## src/rtl/seq_chunk_adder_pkg.sv

```systemverilog
`default_nettype none
// ============================================================================
//  Module      : seq_chunk_adder_pkg
//  Description : Shared types and helpers for the chunk-serial adder.
//  Revision    : 1.0  initial release
// ============================================================================
package seq_chunk_adder_pkg;

    // Controller states: accept operands, add chunk by chunk, present result
    typedef enum logic [1:0] {
        IDLE = 2'd0,
        RUN  = 2'd1,
        DONE = 2'd2
    } state_t;

    // Ceiling log2 with a floor of one bit, for sizing the chunk index
    function automatic int clog2(input int value);
        int result;
        result = 1;
        for (int i = 1; i < 32; i++) begin
            if ((1 << i) < value) begin
                result = i + 1;
            end
        end
        return result;
    endfunction

endpackage
`default_nettype wire

```

## src/rtl/seq_chunk_adder_chunk_ripple_add.sv

```systemverilog
`default_nettype none
// ============================================================================
//  Module      : chunk_ripple_add
//  Description : Combinational CHUNK-bit ripple-carry adder built from
//                full-adder cells.
//  Revision    : 1.0  initial release
// ============================================================================
module chunk_ripple_add #(
    parameter int CHUNK = 2
) (
    input  logic [CHUNK-1:0] x,
    input  logic [CHUNK-1:0] y,
    input  logic             cin,
    output logic [CHUNK-1:0] s,
    output logic             cout
);

    logic [CHUNK:0] c;

    assign c[0] = cin;

    // One full-adder cell per bit, carry rippling upward
    generate
        for (genvar i = 0; i < CHUNK; i++) begin : g_fa
            assign s[i]   = x[i] ^ y[i] ^ c[i];
            assign c[i+1] = (x[i] & y[i]) | (x[i] & c[i]) | (y[i] & c[i]);
        end
    endgenerate

    assign cout = c[CHUNK];

endmodule
`default_nettype wire

```

## src/rtl/seq_chunk_adder.sv

```systemverilog
`default_nettype none
// ============================================================================
//  Module      : seq_chunk_adder
//  Description : Multi-cycle unsigned adder processing CHUNK bits per clock
//                with valid/ready handshakes on input and output.
//                Optional macro SEQ_CHUNK_ADDER_SUB_EN adds a 'sub' port that
//                selects a + ~b + 1.
//  Revision    : 1.0  initial release
// ============================================================================
module seq_chunk_adder
    import seq_chunk_adder_pkg::*;
#(
    parameter int WIDTH = 8,
    parameter int CHUNK = 2
) (
    input  logic             clk,
    input  logic             rst_n,
    input  logic             in_valid,
    output logic             in_ready,
    input  logic [WIDTH-1:0] a,
    input  logic [WIDTH-1:0] b,
`ifdef SEQ_CHUNK_ADDER_SUB_EN
    input  logic             sub,
`endif
    output logic             out_valid,
    input  logic             out_ready,
    output logic [WIDTH:0]   sum
);

    localparam int K    = WIDTH / CHUNK;
    localparam int IDXW = clog2(K);
    localparam logic [IDXW-1:0] LAST_IDX = IDXW'(K - 1);

    // Reject configurations the chunk slicing cannot represent
    generate
        if ((CHUNK < 1) || (CHUNK > WIDTH) || ((WIDTH % CHUNK) != 0)) begin : g_bad_params
            $error("seq_chunk_adder: WIDTH must be a positive multiple of CHUNK");
        end
    endgenerate

    state_t            state;
    state_t            next_state;
    logic [WIDTH-1:0]  op_a;
    logic [WIDTH-1:0]  op_b;
    logic [WIDTH:0]    sum_reg;
    logic              carry;
    logic [IDXW-1:0]   idx;
    logic [CHUNK-1:0]  a_chunk;
    logic [CHUNK-1:0]  b_chunk;
    logic [CHUNK-1:0]  chunk_sum;
    logic              chunk_cout;
    logic              sub_sel;
    logic              capture;
    logic              last_chunk;

`ifdef SEQ_CHUNK_ADDER_SUB_EN
    assign sub_sel = sub;
`else
    assign sub_sel = 1'b0;
`endif

    // Select the operand chunk currently being added
    always_comb begin
        a_chunk = op_a[int'(idx) * CHUNK +: CHUNK];
        b_chunk = op_b[int'(idx) * CHUNK +: CHUNK];
    end

    chunk_ripple_add #(
        .CHUNK (CHUNK)
    ) u_chunk_add (
        .x    (a_chunk),
        .y    (b_chunk),
        .cin  (carry),
        .s    (chunk_sum),
        .cout (chunk_cout)
    );

    // State register
    always_ff @(posedge clk or negedge rst_n) begin
        if (!rst_n) begin
            state <= IDLE;
        end else begin
            state <= next_state;
        end
    end

    // Next-state decode and handshake outputs
    always_comb begin
        next_state = state;
        in_ready   = 1'b0;
        out_valid  = 1'b0;
        capture    = 1'b0;
        last_chunk = (idx == LAST_IDX);
        case (state)
            IDLE: begin
                in_ready = 1'b1;
                if (in_valid) begin
                    capture    = 1'b1;
                    next_state = RUN;
                end
            end
            RUN: begin
                if (last_chunk) begin
                    next_state = DONE;
                end
            end
            DONE: begin
                out_valid = 1'b1;
                // Returning to IDLE first keeps acceptance and capture in
                // separate cycles.
                if (out_ready) begin
                    next_state = IDLE;
                end
            end
            default: begin
                next_state = IDLE;
            end
        endcase
    end

    // Operand capture, chunk accumulation, carry and index bookkeeping
    always_ff @(posedge clk or negedge rst_n) begin
        if (!rst_n) begin
            op_a    <= '0;
            op_b    <= '0;
            sum_reg <= '0;
            carry   <= 1'b0;
            idx     <= '0;
        end else if (capture) begin
            op_a  <= a;
            // Subtraction is a + ~b + 1: invert b now, seed the carry with 1
            op_b  <= sub_sel ? ~b : b;
            carry <= sub_sel;
            idx   <= '0;
        end else if (state == RUN) begin
            sum_reg[int'(idx) * CHUNK +: CHUNK] <= chunk_sum;
            carry <= chunk_cout;
            if (last_chunk) begin
                sum_reg[WIDTH] <= chunk_cout;
                idx            <= '0;
            end else begin
                idx <= idx + 1'b1;
            end
        end
    end

    assign sum = sum_reg;

endmodule
`default_nettype wire

```

## config.mk

```make
export PLATFORM = ihp-sg13g2
export DESIGN_NAME = seq_chunk_adder
export DESIGN_NICKNAME = d
export VERILOG_FILES = /design/src/rtl/seq_chunk_adder_pkg.sv /design/src/rtl/seq_chunk_adder_chunk_ripple_add.sv /design/src/rtl/seq_chunk_adder.sv
export SDC_FILE = /design/constraint.sdc
export NUM_CORES = 1
export LEC_CHECK = 0
export BUFFER_PORTS_ARGS = -buffer_cell sg13g2_buf_2
export CORE_MARGIN = 35
export CORE_UTILIZATION = 60
export CTS_CLUSTER_DIAMETER = 80
export CTS_CLUSTER_SIZE = 6
export DETAILED_ROUTE_END_ITERATION = 10
export GPL_ROUTABILITY_DRIVEN = 0
export PLACE_DENSITY = 0.81
export SKIP_LAST_GASP = 1
export SLEW_MARGIN = 20
export SYNTH_ARGS = -nofsm -noshare
export SYNTH_HDL_FRONTEND = slang
export SYNTH_SLANG_ARGS = --single-unit
```

## constraint.sdc

```tcl
create_clock -name clk -period 3.5 [get_ports clk]
set_clock_uncertainty 0.1 [all_clocks]
set_input_delay 0.7 -clock clk [delete_from_list [all_inputs] [get_ports clk]]
set_output_delay 0.7 -clock clk [all_outputs]
set_load 0.02 [all_outputs]
```

-- Yosys cells after proc, flatten, opt, wreduce, memory -nomap -nowiden
Index checks and enable logic that the tools add are counted.
- add/sub/neg operators: 2
- equal/unequal tests: 6
- shifts and indexed selects: 4
- multiplexer cells: 15
- bitwise operators: 15
- reduce and logical (&&, ||, !) cells: 4
- operators by type and width (cell ; number):
    two-way mux 32 bit ; 3
    variable part select 8 x 32 -> 2 bit ; 2
    negation 32 -> 33 bit ; 1
    variable shift 2 x 33 -> 9 bit (first input constant) ; 1
    variable part select 2 x 33 -> 9 bit ; 1
    adder 32 x 1 -> 32 bit (second input constant) ; 1
    == test 32 x 2 -> 1 bit (second input constant) ; 1
    bitwise mux 9 bit ; 1
    two-way mux 1 bit ; 7
    AND 1 bit ; 6
    two-way mux 2 bit ; 3
    inequality test 2 bit (second input constant) ; 3
    one-hot mux 2 bit (3 select lines) ; 1
    OR 1 bit ; 4
    XOR 1 bit ; 4
    AND reduction 3 bit ; 1
    == test 2 x 1 -> 1 bit (second input constant) ; 1
    == test 2 bit (second input constant) ; 1
    logical NOT 2 bit ; 1
    AND reduction 2 bit ; 1
    nonzero test 2 bit ; 1
    inverter 1 bit ; 1
- register bits after elaboration: 60
- logic and storage cells: 52

-- Longest topological paths before layout
Gate-level depths: netlist of run 1.
- depth in word-level cells: 9
- gate-level depth with buffers: 8
- gate-level depth less buffers: 6

-- Hierarchy
Synthesis of run 1 repeated with hierarchy kept, for this count alone.
- cells, all modules: 310
- area total of the unflattened synthesis: 5827.9 µm²
- by module, submodules not included (module ; instances ; cells each ; area an instance (µm²) ; sequential area each (µm²)):
    seq_chunk_adder ; 1 ; 301 ; 5724.4 ; 2939.3
    chunk_ripple_add ; 1 ; 9 ; 103.4 ; 0.0

-- Worst setup path before layout of run 1
Ideal clock, no wire load.
- kind: input to register
- from: in in_valid
- to: reg idx[10]
- library setup time: 124 ps
- arrival: 1318 ps
- required time: 3276 ps
- setup slack: 1959 ps
- stages: 5
- path buffers: 3
- cell sequence: and2_1 buf_1 buf_1 buf_1 nor2_1
- longest elaborated chain between the ends: 3
- elaborated cells on any way between the ends: 4
- ends and longest elaborated chain (item ; line ; text):
    from (decl) ; seq_chunk_adder.sv:18 ; input logic in_valid,
    two-way mux 1 bit (*) ; seq_chunk_adder.sv:97 ; if (in_valid) begin
    two-way mux 1 bit (*) ; seq_chunk_adder.sv:94 ; case (state)
    two-way mux 32 bit or nonzero test 2 bit (tied branches) ; - ;
    to (signal assigned) ; seq_chunk_adder.sv:142 ; idx <= idx + 1'b1;
    to (decl) ; seq_chunk_adder.sv:47 ; logic [IDXW-1:0] idx;
Every way passes the cells marked *; elsewhere a longest branch is shown, timed or not.
A chain may end at the register's enable or synchronous reset.

-- Final worst setup path of run 1
- from: reg idx[0]
- to: reg sum_reg[7] (netlist: sum[7])
- longest elaborated chain between the ends: 7
- elaborated cells on any way between the ends: 15
- ends and longest elaborated chain (item ; line ; text):
    parallel branches: the longest is 6 deep, another holds negation 32 -> 33 bit ; - ;
    bitwise mux 9 bit (*) ; seq_chunk_adder.sv:136 ; sum_reg[int'(idx) * CHUNK +: CHUNK] <= chunk_sum;
    to (signal, indexed assignment) ; seq_chunk_adder.sv:136 ;
    to (signal, indexed assignment) ; seq_chunk_adder.sv:139 ; sum_reg[WIDTH] <= chunk_cout;
    to (decl) ; seq_chunk_adder.sv:45 ; logic [WIDTH:0] sum_reg;
Every way passes the cells marked *.

==> results by group, run 1 <==
Timing
  – Worst-Margin Slew: about 410 ps
  – Slew headroom: 0.836
  – Period utilization: 0.529
  – Fmax: 0.541 GHz
  – Max-fanout violation count: 1
  – Final WS setup: 1650 ps
  – Setup TNS: 0 ps
  – Endpoints failing hold: 0
  – Final setup viols: 0
  – Max-slew violations: 0
  – Fin crit period: 1850 ps
  – RSZ-0062 raised after global routing: false

Global route
  – First-pass GRT wire length: 15.6 mm
  – Total GRT Usage: 0.0488
  – Vias in the first global route: 2,430
  – Largest net degree at the start of global routing: 17
  – Total gr overflow: 0
  – Initial antenna violation count: 0

Synthesis
  – Synth Register Bits: 60
  – Most common cell in the netlist: dfrbpq_1
  – Post-synth top flop: dfrbpq_1
  – Yosys top cell area share: 0.516
  – Post-synth top area cell: dfrbpq_1
  – Mapped Nets: 327
  – Netlist Area Pre-Place: around 5700 um2
  – Synth top area cells: dfrbpq_1 (52%), mux2_1 (8.9%), nor2_1 (4.6%), xnor2_1 (3.3%), xor2_1 (3.3%)
  – Cell count after synthesis: between 300 and 400
  – Synth warn: 1
  – Syn_area_per_cell: roughly 19 um2
  – Register area share after synthesis: 0.516
  – Distinct cells, synth: 30
  – Post-synth top cells: dfrbpq_1 (60), nor2_1 (36), mux2_1 (28), nand2_1 (25), nand3_1 (17)

Floorplanning
  – N_taps: 0
  – Die Y: 167 um
  – Ports: 31
  – Die area: 28,000 um2
  – Placeable core region: 9160 um2
  – Num rows: 25
  – Die W: 167 um
  – Initial core utilization: 0.622

Clock network
  – TritonCTS clock tree: built
  – Number of post-CTS setup repair buffers: 0
  – Max clock buf depth: 2
  – CTS hold repair buffers: 0
  – H-tree level count: 4
  – # clock sinks: 60
  – Clock latency at the later pin of the worst-skew pair: 330 ps
  – Post-cts resize count: 0
  – CTS Root Cell: buf_4
  – CTS Buf Count: 17
  – Clk pin slew, worst setup/hold paths: 30 ps

Critical path
  – Critical path peak fanout: 8
  – Critical path arrival: 1970 ps
  – Crit start category: flip-flop
  – Setup CP Type: reg2reg
  – WP data required: 3620 ps
  – Crit path capture type: flip-flop

Detailed routing
  – DR iter-0 viols: 144
  – TritonRoute pass-1 iters: 4
  – DRC: 0
  – Final Routed Wirelength: 9.96 mm
  – Post-route ant nets: 0
  – DR WL/cell: 27.0 um
  – Vias per inst: 6.52
  – Via count: roughly 2,400

Status
  – Run status: finished with violations
  – Failing checks: max-fanout violations

Power and ir drop
  – VDD IR-drop max: 2.58 mV
  – Power Density: 397 nW/um2
  – Static leakage power: 209 nW

Final layout
  – Area growth syn-to-layout: 13.3%
  – Antenna cells: 0
  – Share of post-route cells with drive strength above 1: 0.138
  – Number of flip-flops in the largest register: 32
  – Nets@finish: ~390

Placed design
  – PortBufs: 30
  – Placed wire-length estimate: 7.72 mm
  – Place WS: 1680 ps

Run
  – Max-cap violations: 0

Hold path
  – Hold Crit Class: reg2reg
[metal layers]
layer,GRT usage,wire (um)
Metal2,0.127,5600
Metal3,0.0736,4200
Metal4,0,151
Metal5,0,10
[kinds of logic (layout without fill, tap and decap cells)]
logic type      count (synthesis)  count (layout)  share of synthesized area
flops                          60              60                      0.516
mux                            32              32                      0.116
simple gates                  144             144                      0.236
xor+xnor                       26              26                     0.0663
buf+inv                        22              84                     0.0268
compound gates                 23              23                     0.0392
[worst paths after layout]
| path | slack (ps) | startpoint | end | depth (start not counted) |
|---|---|---|---|---|
| hold / removal | 190 | sum[0]$_DFFE_PN0P_ | sum[0]$_DFFE_PN0P_ | 2 |
| setup reg to reg | 1650 | idx[0]$_DFFE_PN0P_ | sum[7]$_DFFE_PN0P_ | 7 |
| setup / recovery | 1650 | idx[0]$_DFFE_PN0P_ | sum[7]$_DFFE_PN0P_ | 7 |
| hold reg to reg | 190 | sum[0]$_DFFE_PN0P_ | sum[0]$_DFFE_PN0P_ | 2 |
| max in group asynchronous | 2040 | rst_n | idx[22]$_DFFE_PN0P_ | 4 |
| min in group asynchronous | 500 | rst_n | idx[7]$_DFFE_PN0P_ | 1 |
[critical path, cell delays in order, from the launching register on]
cell and delay, ps:
dfrbpq_1 250, buf_1 180, nor4_2 250, and4_1 240, and3_1 150, nor4_2 70, nor4_1 280, mux2_1 220
[cell type report]
type	count	area [um2]
Fill cell	419	2710
Multi-Input combinational cell	225	2600
Sequential cell	60	2940
Clock buffer	17	392
Timing Repair Buffer	53	439
Clock inverter	4	21.8
Inverter	10	54.4
[stage by stage]
stage	instances	util	area, um2	hold WS, ps	power, mW
CTS	369	0.704	6450	194	2.57
global route	369	0.704	6450	225	2.69
floorplan	307	-	5700	175	1.82
finish	369	0.704	6450	190	2.56
global placement	348	0.659	6040	172	2.00
detailed placement	348	0.659	6040	175	2.03
[cells in the final DEF, fill, tap and decap left out, drive strengths merged]
cell	netlist	final
nor4	16	16
nand3	17	17
nand3b	1	1
buf	12	70
dfrbpq	60	60
and3	7	7
a22oi	1	1
mux4	4	4
or2	4	4
nor2b	3	3
mux2	28	28
and2	4	4
xnor2	13	13
nand2	25	25
inv	10	14
a21oi	7	7
a221oi	1	1
nand4	12	12
a21o	2	2
or4	3	3
nor2	36	36
and4	2	2
xor2	13	13
nand2b	6	6
o21ai	12	12
nor3	8	8
[power breakdown]
group          switching [mW]  internal [mW]
Combinational           0.406          0.345
Clock                   0.191          0.347
Sequential             0.0909           1.18
Total                   0.689           1.87
(Power assumes the default switching activity.)
==> inputs of run 2 (changes only) <==
ABC_AREA = 1   (was default)
CORE_UTILIZATION = 53   (was 60)
PLACE_DENSITY = 0.75   (was 0.81)
clock period = 1.5 ns   (was 3.5 ns; I/O delays follow)
==> results by group, run 2 <==
Timing
  – Worst-Margin Slew: 263 ps (was 411 ps)
  – Final setup viols: 23 (was 0)
  – Final WS setup: -243 ps (was 1650 ps)
  – Max-fanout violation count: 1 (unchanged)
  – Fin crit period: 1740 ps (was 1850 ps)
  – Period utilization: 1.16 (was 0.529)
  – Endpoints failing hold: 0 (unchanged)
  – WHS: 46.9 ps (was 190 ps)
  – Fmax: 0.574 GHz (was 0.541 GHz)
  – Slew headroom: 0.895 (was 0.836)
  – Setup TNS: -3390 ps (was 0 ps)
  – RSZ-0062 raised after global routing: true (was false)
  – Max-slew violations: 0 (unchanged)

Global route
  – First-pass GRT wire length: 21.0 mm (was 15.6 mm)
  – Vias in the first global route: 3,366 (was 2,430)
  – Largest net degree at the start of global routing: 17 (unchanged)
  – Initial antenna violation count: 0 (unchanged)
  – Total gr overflow: 0 (unchanged)
  – Total GRT Usage: 0.0589 (was 0.0488)

Floorplanning
  – Initial core utilization: 0.561 (was 0.622)
  – N_taps: 0 (unchanged)
  – Die area: 30,200 um2 (was 28,000 um2)
  – Die W: 174 um (was 167 um)
  – Num rows: 26 (was 25)
  – Die Y: 174 um (was 167 um)
  – Ports: 31 (unchanged)
  – Placeable core region: 10,200 um2 (was 9160 um2)

Critical path
  – Critical path peak fanout: 8 (unchanged)
  – CP max-delay cell: dfrbpq_2 (was nor4_1)
  – Reg2reg setup slack: -240 ps (was 1650 ps)
  – Crit path capture type: flip-flop (unchanged)
  – CP Capture Point: sum[2]$_DFFE_PN0P_ (was sum[7]$_DFFE_PN0P_)
  – Crit path largest cell delay: 190 ps (was 280 ps)
  – Setup CP Type: reg2reg (unchanged)
  – CP Launch Point: idx[1]$_DFFE_PN0P_ (was idx[0]$_DFFE_PN0P_)
  – WP data required: 1620 ps (was 3620 ps)
  – Critical path cell sequence: nor2_1 -> nand2_2 -> buf_1 -> xnor2_1 -> inv_1 -> o21ai_1 -> nor3_1 -> nand2_1 -> a21oi_2 -> nand2_1 -> nor3_2 -> buf_8 -> nand2_2 -> nand2_2 -> nand2_1 (was buf_1 -> nor4_2 -> and4_1 -> and3_1 -> nor4_2 -> nor4_1 -> mux2_1)
  – Crit start category: flip-flop (unchanged)
  – Critical path arrival: 1860 ps (was 1970 ps)
  – R2r startpoint: idx[1]$_DFFE_PN0P_ (was idx[0]$_DFFE_PN0P_)
  – Cell count of the worst reg-to-reg path: 15 (was 7)
  – Capture point of the worst reg-to-reg path: sum[2]$_DFFE_PN0P_ (was sum[7]$_DFFE_PN0P_)

Clock network
  – H-tree level count: 4 (unchanged)
  – CTS hold repair buffers: 0 (unchanged)
  – CTS Buf Count: 17 (unchanged)
  – Clk pin slew, worst setup/hold paths: 30 ps (about the same)
  – Clock latency at the later pin of the worst-skew pair: 340 ps (was 330 ps)
  – CTS Root Cell: buf_4 (unchanged)
  – Max clock buf depth: 2 (unchanged)
  – # clock sinks: 60 (unchanged)
  – TritonCTS clock tree: built (unchanged)

Detailed routing
  – DR iter-0 viols: 182 (was 144)
  – Via count: 3,302 (was 2,405)
  – Vias per inst: 5.72 (was 6.52)
  – DR WL/cell: 22.5 um (was 27.0 um)
  – Post-route ant nets: 0 (unchanged)
  – DRC: 0 (unchanged)
  – TritonRoute pass-1 iters: 4 (unchanged)
  – Final Routed Wirelength: 13.0 mm (was 9.96 mm)

Synthesis
  – Yosys top cell area share: 0.514 (was 0.516)
  – Mapped Nets: 393 (was 327)
  – Distinct cells, synth: 25 (was 30)
  – Post-synth top area cell: dfrbpq_1 (unchanged)
  – Register area share after synthesis: 0.514 (was 0.516)
  – Syn_area_per_cell: 15.3 um2 (was 18.6 um2)
  – Post-synth top cells: dfrbpq_1 (60), nand2_1 (59), inv_1 (44), nor2_1 (43), nor3_1 (26) (was dfrbpq_1 (60), nor2_1 (36), mux2_1 (28), nand2_1 (25), nand3_1 (17))
  – Most common cell in the netlist: dfrbpq_1 (unchanged)
  – Cell count after synthesis: 373 (was 307)
  – Netlist Area Pre-Place: 5720 um2 (was 5700 um2)
  – Synth top area cells: dfrbpq_1 (51%), nand2_1 (7.5%), nor2_1 (5.5%), mux2_1 (4.8%), inv_1 (4.2%) (was dfrbpq_1 (52%), mux2_1 (8.9%), nor2_1 (4.6%), xnor2_1 (3.3%), xor2_1 (3.3%))
  – Post-synth top flop: dfrbpq_1 (unchanged)
  – Synth warn: 1 (unchanged)
  – Synth Register Bits: 60 (unchanged)

Placed design
  – PortBufs: 30 (unchanged)
  – Placed wire-length estimate: 9.45 mm (was 7.72 mm)
  – Placed cell count: 518 (was 348)

Power and ir drop
  – Power Density: 798 nW/um2 (was 397 nW/um2)
  – Internal power: 4.49 mW (was 1.87 mW)
  – Switching Fraction: 0.283 (was 0.269)
  – Static leakage power: 202 nW (was 209 nW)
  – Clock share of power: 0.222 (was 0.210)
  – Comb pwr share: 0.314 (was 0.293)
  – VDD IR-drop max: 7.89 mV (was 2.58 mV)
  – Sw power: 1.77 mW (was 0.689 mW)
  – Sequential share of power: 0.464 (was 0.497)

Hold path
  – Hold Crit Class: in2reg (was reg2reg)

Final layout
  – Area growth syn-to-layout: 37.3% (was 13.3%)
  – Nets@finish: 584 (was 387)
  – Most common cell after layout, fill and taps aside: buf_1 (was dfrbpq_1)
  – Non-filler cells, final: 577 (was 369)
  – Area of the multi-input gates: 2730 um2 (was 2600 um2)
  – Share of post-route cells with drive strength above 1: 0.250 (was 0.138)
  – Number of fill cells in the layout: 436 (was 419)
  – Reg area: 2950 um2 (was 2940 um2)
  – Most frequent cells in the layout: buf_1 (130), buf_2 (54), dfrbpq_1 (52) (was dfrbpq_1 (60), nor2_1 (36), buf_2 (30))
  – Number of flip-flops in the largest register: 32 (unchanged)
  – Antenna cells: 0 (unchanged)

Run
  – Max-cap violations: 0 (unchanged)

Status
  – Failing checks: max-fanout violations, negative setup slack (was max-fanout violations)
  – Run status: finished with violations (unchanged)
-- run 2: layout make-up --
cell class | count | share of cell area
clock buffers | 28 | 0.0601
multi-input cells | 264 | 0.347
clock inverters | 4 | 0.00277
inverters | 44 | 0.0321
flip-flops and latches | 60 | 0.376
repair buffers | 177 | 0.182
-- run 2: timing repair --
action	in CTS	in global routing
setup endpoints to repair	23	34
gates resized for setup	33	44
setup buffers	38	12
pin swaps	19	29
-- run 2: logic make-up after synthesis --
family,Yosys count,synth area share
AO/OA/AOI/OAI,45,0.0761
XOR/XNOR,6,0.0152
buffers and inverters,49,0.0482
flip-flops,60,0.514
multiplexers,15,0.0476
AND/OR/NAND/NOR,198,0.299
-- run 2: routing by layer --
| metal | up-vias | wire length [um] | GRT usage |
|---|---|---|---|
| Metal3 | 106 | 5440 | 0.0917 |
| Metal1 | 1708 | - | - |
| Metal5 | - | 16 | 0 |
| Metal2 | 1486 | 6810 | 0.147 |
| Metal4 | 2 | 715 | 0.00285 |
-- run 2: how the worst min path moves through the flow --
stage	start	end	slack (ps)	depth (start not counted)
floorplan	idx[31]$_DFFE_PN0P_	idx[31]$_DFFE_PN0P_	170	1
global placement	sum[4]$_DFFE_PN0P_	sum[4]$_DFFE_PN0P_	180	2
detailed placement	sum[0]$_DFFE_PN0P_	sum[0]$_DFFE_PN0P_	180	2
CTS	b[7]	op_b[7]$_DFFE_PN0P_	40	3
global route	b[1]	op_b[1]$_DFFE_PN0P_	30	2
finish	b[7]	op_b[7]$_DFFE_PN0P_	50	3
-- run 2: worst max-delay path, delay by kind of cell (launching register included) --
kind | cells | cell delay (ps)
simple gates | 9 | 760
buf+inv | 3 | 300
flops | 1 | 190
compound gates | 2 | 170
xor+xnor | 1 | 110
-- run 2: through the flow --
stage	power, mW	utilization	cell area (um2)	worst slack, ps
floorplan	3.91	-	5720	-309
global placement	4.62	0.674	6870	-200
detailed placement	4.67	0.674	6870	-261
CTS	6.16	0.761	7760	-251
global route	6.59	0.771	7850	-374
finish	6.27	0.771	7850	-243
-- run 2: power by group through the flow --
stage | Combinational, mW | Clock (mW) | Sequential (mW)
after floorplan | 1.01 | 0 | 2.90
final | 1.97 | 1.39 | 2.91
after detailed placement | 1.77 | 0 | 2.91
after CTS | 1.86 | 1.40 | 2.90
after global routing | 2.17 | 1.47 | 2.94
after global placement | 1.72 | 0 | 2.90
==> inputs of run 3 (changes only) <==
CORE_UTILIZATION = 59   (was 53)
PLACE_DENSITY = 0.8   (was 0.75)
clock period = 1.9 ns   (was 1.5 ns; I/O delays follow)
==> results by group, run 3 (synthesis results as in run 2) <==
Status
  – Run status: finished with violations (unchanged)
  – Failing checks: max-fanout violations (was max-fanout violations, negative setup slack)

Critical path
  – WP data required: 2010 ps (was 1620 ps)
  – R2r startpoint: idx[7]$_DFFE_PN0P_ (was idx[1]$_DFFE_PN0P_)
  – Critical path arrival: 1940 ps (was 1860 ps)
  – Crit start category: flip-flop (unchanged)
  – Cell count of the worst reg-to-reg path: 14 (was 15)
  – Setup CP Type: reg2reg (unchanged)
  – Critical path peak fanout: 8 (unchanged)
  – Crit path capture type: flip-flop (unchanged)
  – Reg2reg setup slack: 80 ps (was -240 ps)
  – Capture point of the worst reg-to-reg path: sum[3]$_DFFE_PN0P_ (was sum[2]$_DFFE_PN0P_)

Global route
  – Total gr overflow: 0 (unchanged)
  – Initial antenna violation count: 0 (unchanged)
  – Vias in the first global route: 2,833 (was 3,366)
  – Largest net degree at the start of global routing: 17 (unchanged)
  – Total GRT Usage: 0.0536 (was 0.0589)
  – First-pass GRT wire length: 17.5 mm (was 21.0 mm)

Detailed routing
  – TritonRoute pass-1 iters: 4 (unchanged)
  – DR WL/cell: 24.3 um (was 22.5 um)
  – DR iter-0 viols: 167 (was 182)
  – Post-route ant nets: 0 (unchanged)
  – Final Routed Wirelength: 11.3 mm (was 13.0 mm)
  – Vias per inst: 6.31 (was 5.72)
  – Via count: 2,926 (was 3,302)
  – DRC: 0 (unchanged)

Timing
  – Max-fanout violation count: 1 (unchanged)
  – Period utilization: 0.960 (was 1.16)
  – Final setup viols: 0 (was 23)
  – Max-slew violations: 0 (unchanged)
  – Endpoints failing hold: 0 (unchanged)
  – Slew headroom: 0.859 (was 0.895)
  – Fin crit period: 1820 ps (was 1740 ps)
  – RSZ-0062 raised after global routing: true (unchanged)
  – Fmax: 0.548 GHz (was 0.574 GHz)
  – Worst-Margin Slew: 353 ps (was 263 ps)

Floorplanning
  – Placeable core region: 9300 um2 (was 10,200 um2)
  – Num rows: 25 (was 26)
  – Die area: 28,400 um2 (was 30,200 um2)
  – Die Y: 168 um (was 174 um)
  – Die W: 168 um (was 174 um)
  – Initial core utilization: 0.615 (was 0.561)
  – N_taps: 0 (unchanged)
  – Ports: 31 (unchanged)

Hold path
  – Hold Crit Start: b[7] (unchanged)
  – Hold endpoint: op_b[7]$_DFFE_PN0P_ (unchanged)
  – WHS Path Cells: 3 (unchanged)
  – Hold Crit Class: in2reg (unchanged)

Power and ir drop
  – VDD IR-drop max: 7.43 mV (was 7.89 mV)
  – Internal power: 3.32 mW (was 4.49 mW)
  – Sw power: 1.27 mW (was 1.77 mW)
  – Clock share of power: 0.215 (was 0.222)
  – Sequential share of power: 0.502 (was 0.464)
  – Power Density: 673 nW/um2 (was 798 nW/um2)
  – Comb pwr share: 0.283 (was 0.314)
  – Switching Fraction: 0.276 (was 0.283)
  – Static leakage power: 196 nW (was 202 nW)

Final layout
  – Share of post-route cells with drive strength above 1: 0.188 (was 0.250)
  – Number of flip-flops in the largest register: 32 (unchanged)
  – Most common cell after layout, fill and taps aside: dfrbpq_1 (was buf_1)
  – Non-filler cells, final: 464 (was 577)
  – Most frequent cells in the layout: dfrbpq_1 (55), nand2_1 (54), inv_1 (45) (was buf_1 (130), buf_2 (54), dfrbpq_1 (52))
  – Nets@finish: 482 (was 584)
  – Design Area, Final: 6820 um2 (was 7850 um2)
  – Antenna cells: 0 (unchanged)
  – Area growth syn-to-layout: 19.3% (was 37.3%)

Clock network
  – CTS Root Cell: buf_4 (unchanged)
  – TritonCTS clock tree: built (unchanged)
  – Clk pin slew, worst setup/hold paths: 30 ps (about the same)
  – Clock latency at the later pin of the worst-skew pair: 330 ps (was 340 ps)
  – CTS Buf Count: 17 (unchanged)
  – # clock sinks: 60 (unchanged)
  – CTS hold repair buffers: 0 (unchanged)
  – H-tree level count: 4 (unchanged)
  – Max clock buf depth: 2 (unchanged)

Placed design
  – Placed wire-length estimate: 8.75 mm (was 9.45 mm)
  – Post-Place Cell Area: 6210 um2 (was 6870 um2)
  – PortBufs: 30 (unchanged)
  – Placed cell count: 432 (was 518)

Run
  – Max-cap violations: 0 (unchanged)
run 3: stage by stage:
step                       util  TNS [ps]  hold WS (ps)  worst slack [ps]  power, mW
after floorplan               -         0           168              61.9       3.08
after global placement    0.667         0           178              75.4       3.45
after detailed placement  0.667     -34.1           179             -17.0       3.49
after CTS                 0.713         0           116              2.27       4.49
after global routing      0.734      -277          97.7             -43.1       4.80
final                     0.734         0           127              75.1       4.59
run 3: what timing repair did:
action | 4_1_cts | 5_1_grt
setup buffers | 2 | 9
pin swaps | 2 | 20
endpoints found under the hold margin | 0 | 0
endpoints found under the setup margin | 5 | 12
cloned | 0 | 0
gates resized for setup | 0 | 28
run 3: final cells by class:
| class | instances | area (um2) |
|---|---|---|
| clock buffer | 17 | 392 |
| clock inverter | 4 | 21.8 |
| fill | 423 | 2480 |
| inverter | 44 | 245 |
| multi-input combinational | 264 | 2600 |
| sequential | 60 | 2950 |
| timing repair buffer | 75 | 619 |
run 3: worst max-delay path: stages (launching register included):
cell and delay [ps]:
dfrbpq_2 190, nor2_2 80, nand3_1 140, buf_1 120, nor3_2 70, nand4_1 170
nor3_2 150, nand2_2 80, xnor2_1 130, nand2_1 90, nor3_2 140, buf_8 120
nand2_2 50, nand2_1 50, nand2_1 50
run 3: worst max-delay path by stage:
| stage | startpoint | end | slack (ps) |
|---|---|---|---|
| final | idx[7]$_DFFE_PN0P_ | sum[3]$_DFFE_PN0P_ | 80 |
| after CTS | idx[15]$_DFFE_PN0P_ | sum[6]$_DFFE_PN0P_ | 2 |
| after global routing | idx[0]$_DFFE_PN0P_ | idx[23]$_DFFE_PN0P_ | -40 |
| after detailed placement | idx[15]$_DFFE_PN0P_ | sum[6]$_DFFE_PN0P_ | -20 |
| after global placement | idx[15]$_DFFE_PN0P_ | sum[3]$_DFFE_PN0P_ | 80 |
| after floorplan | idx[0]$_DFFE_PN0P_ | idx[23]$_DFFE_PN0P_ | 60 |
run 3: power by group through the flow:
stage	Clock [mW]	Sequential (mW)	Combinational [mW]
4_1_cts	1.00	2.29	1.20
2_1_floorplan	0	2.29	0.796
3_5_place_dp	0	2.31	1.19
3_3_place_gp	0	2.30	1.15
5_1_grt	1.06	2.33	1.41
6_report	0.990	2.31	1.30
run 3: per-layer routing:
metal,track usage,wire length (um),vias up
Metal2,0.128,5600,1335
Metal1,-,-,1486
Metal3,0.0898,5050,103
Metal5,0,23,-
Metal4,0,628,2
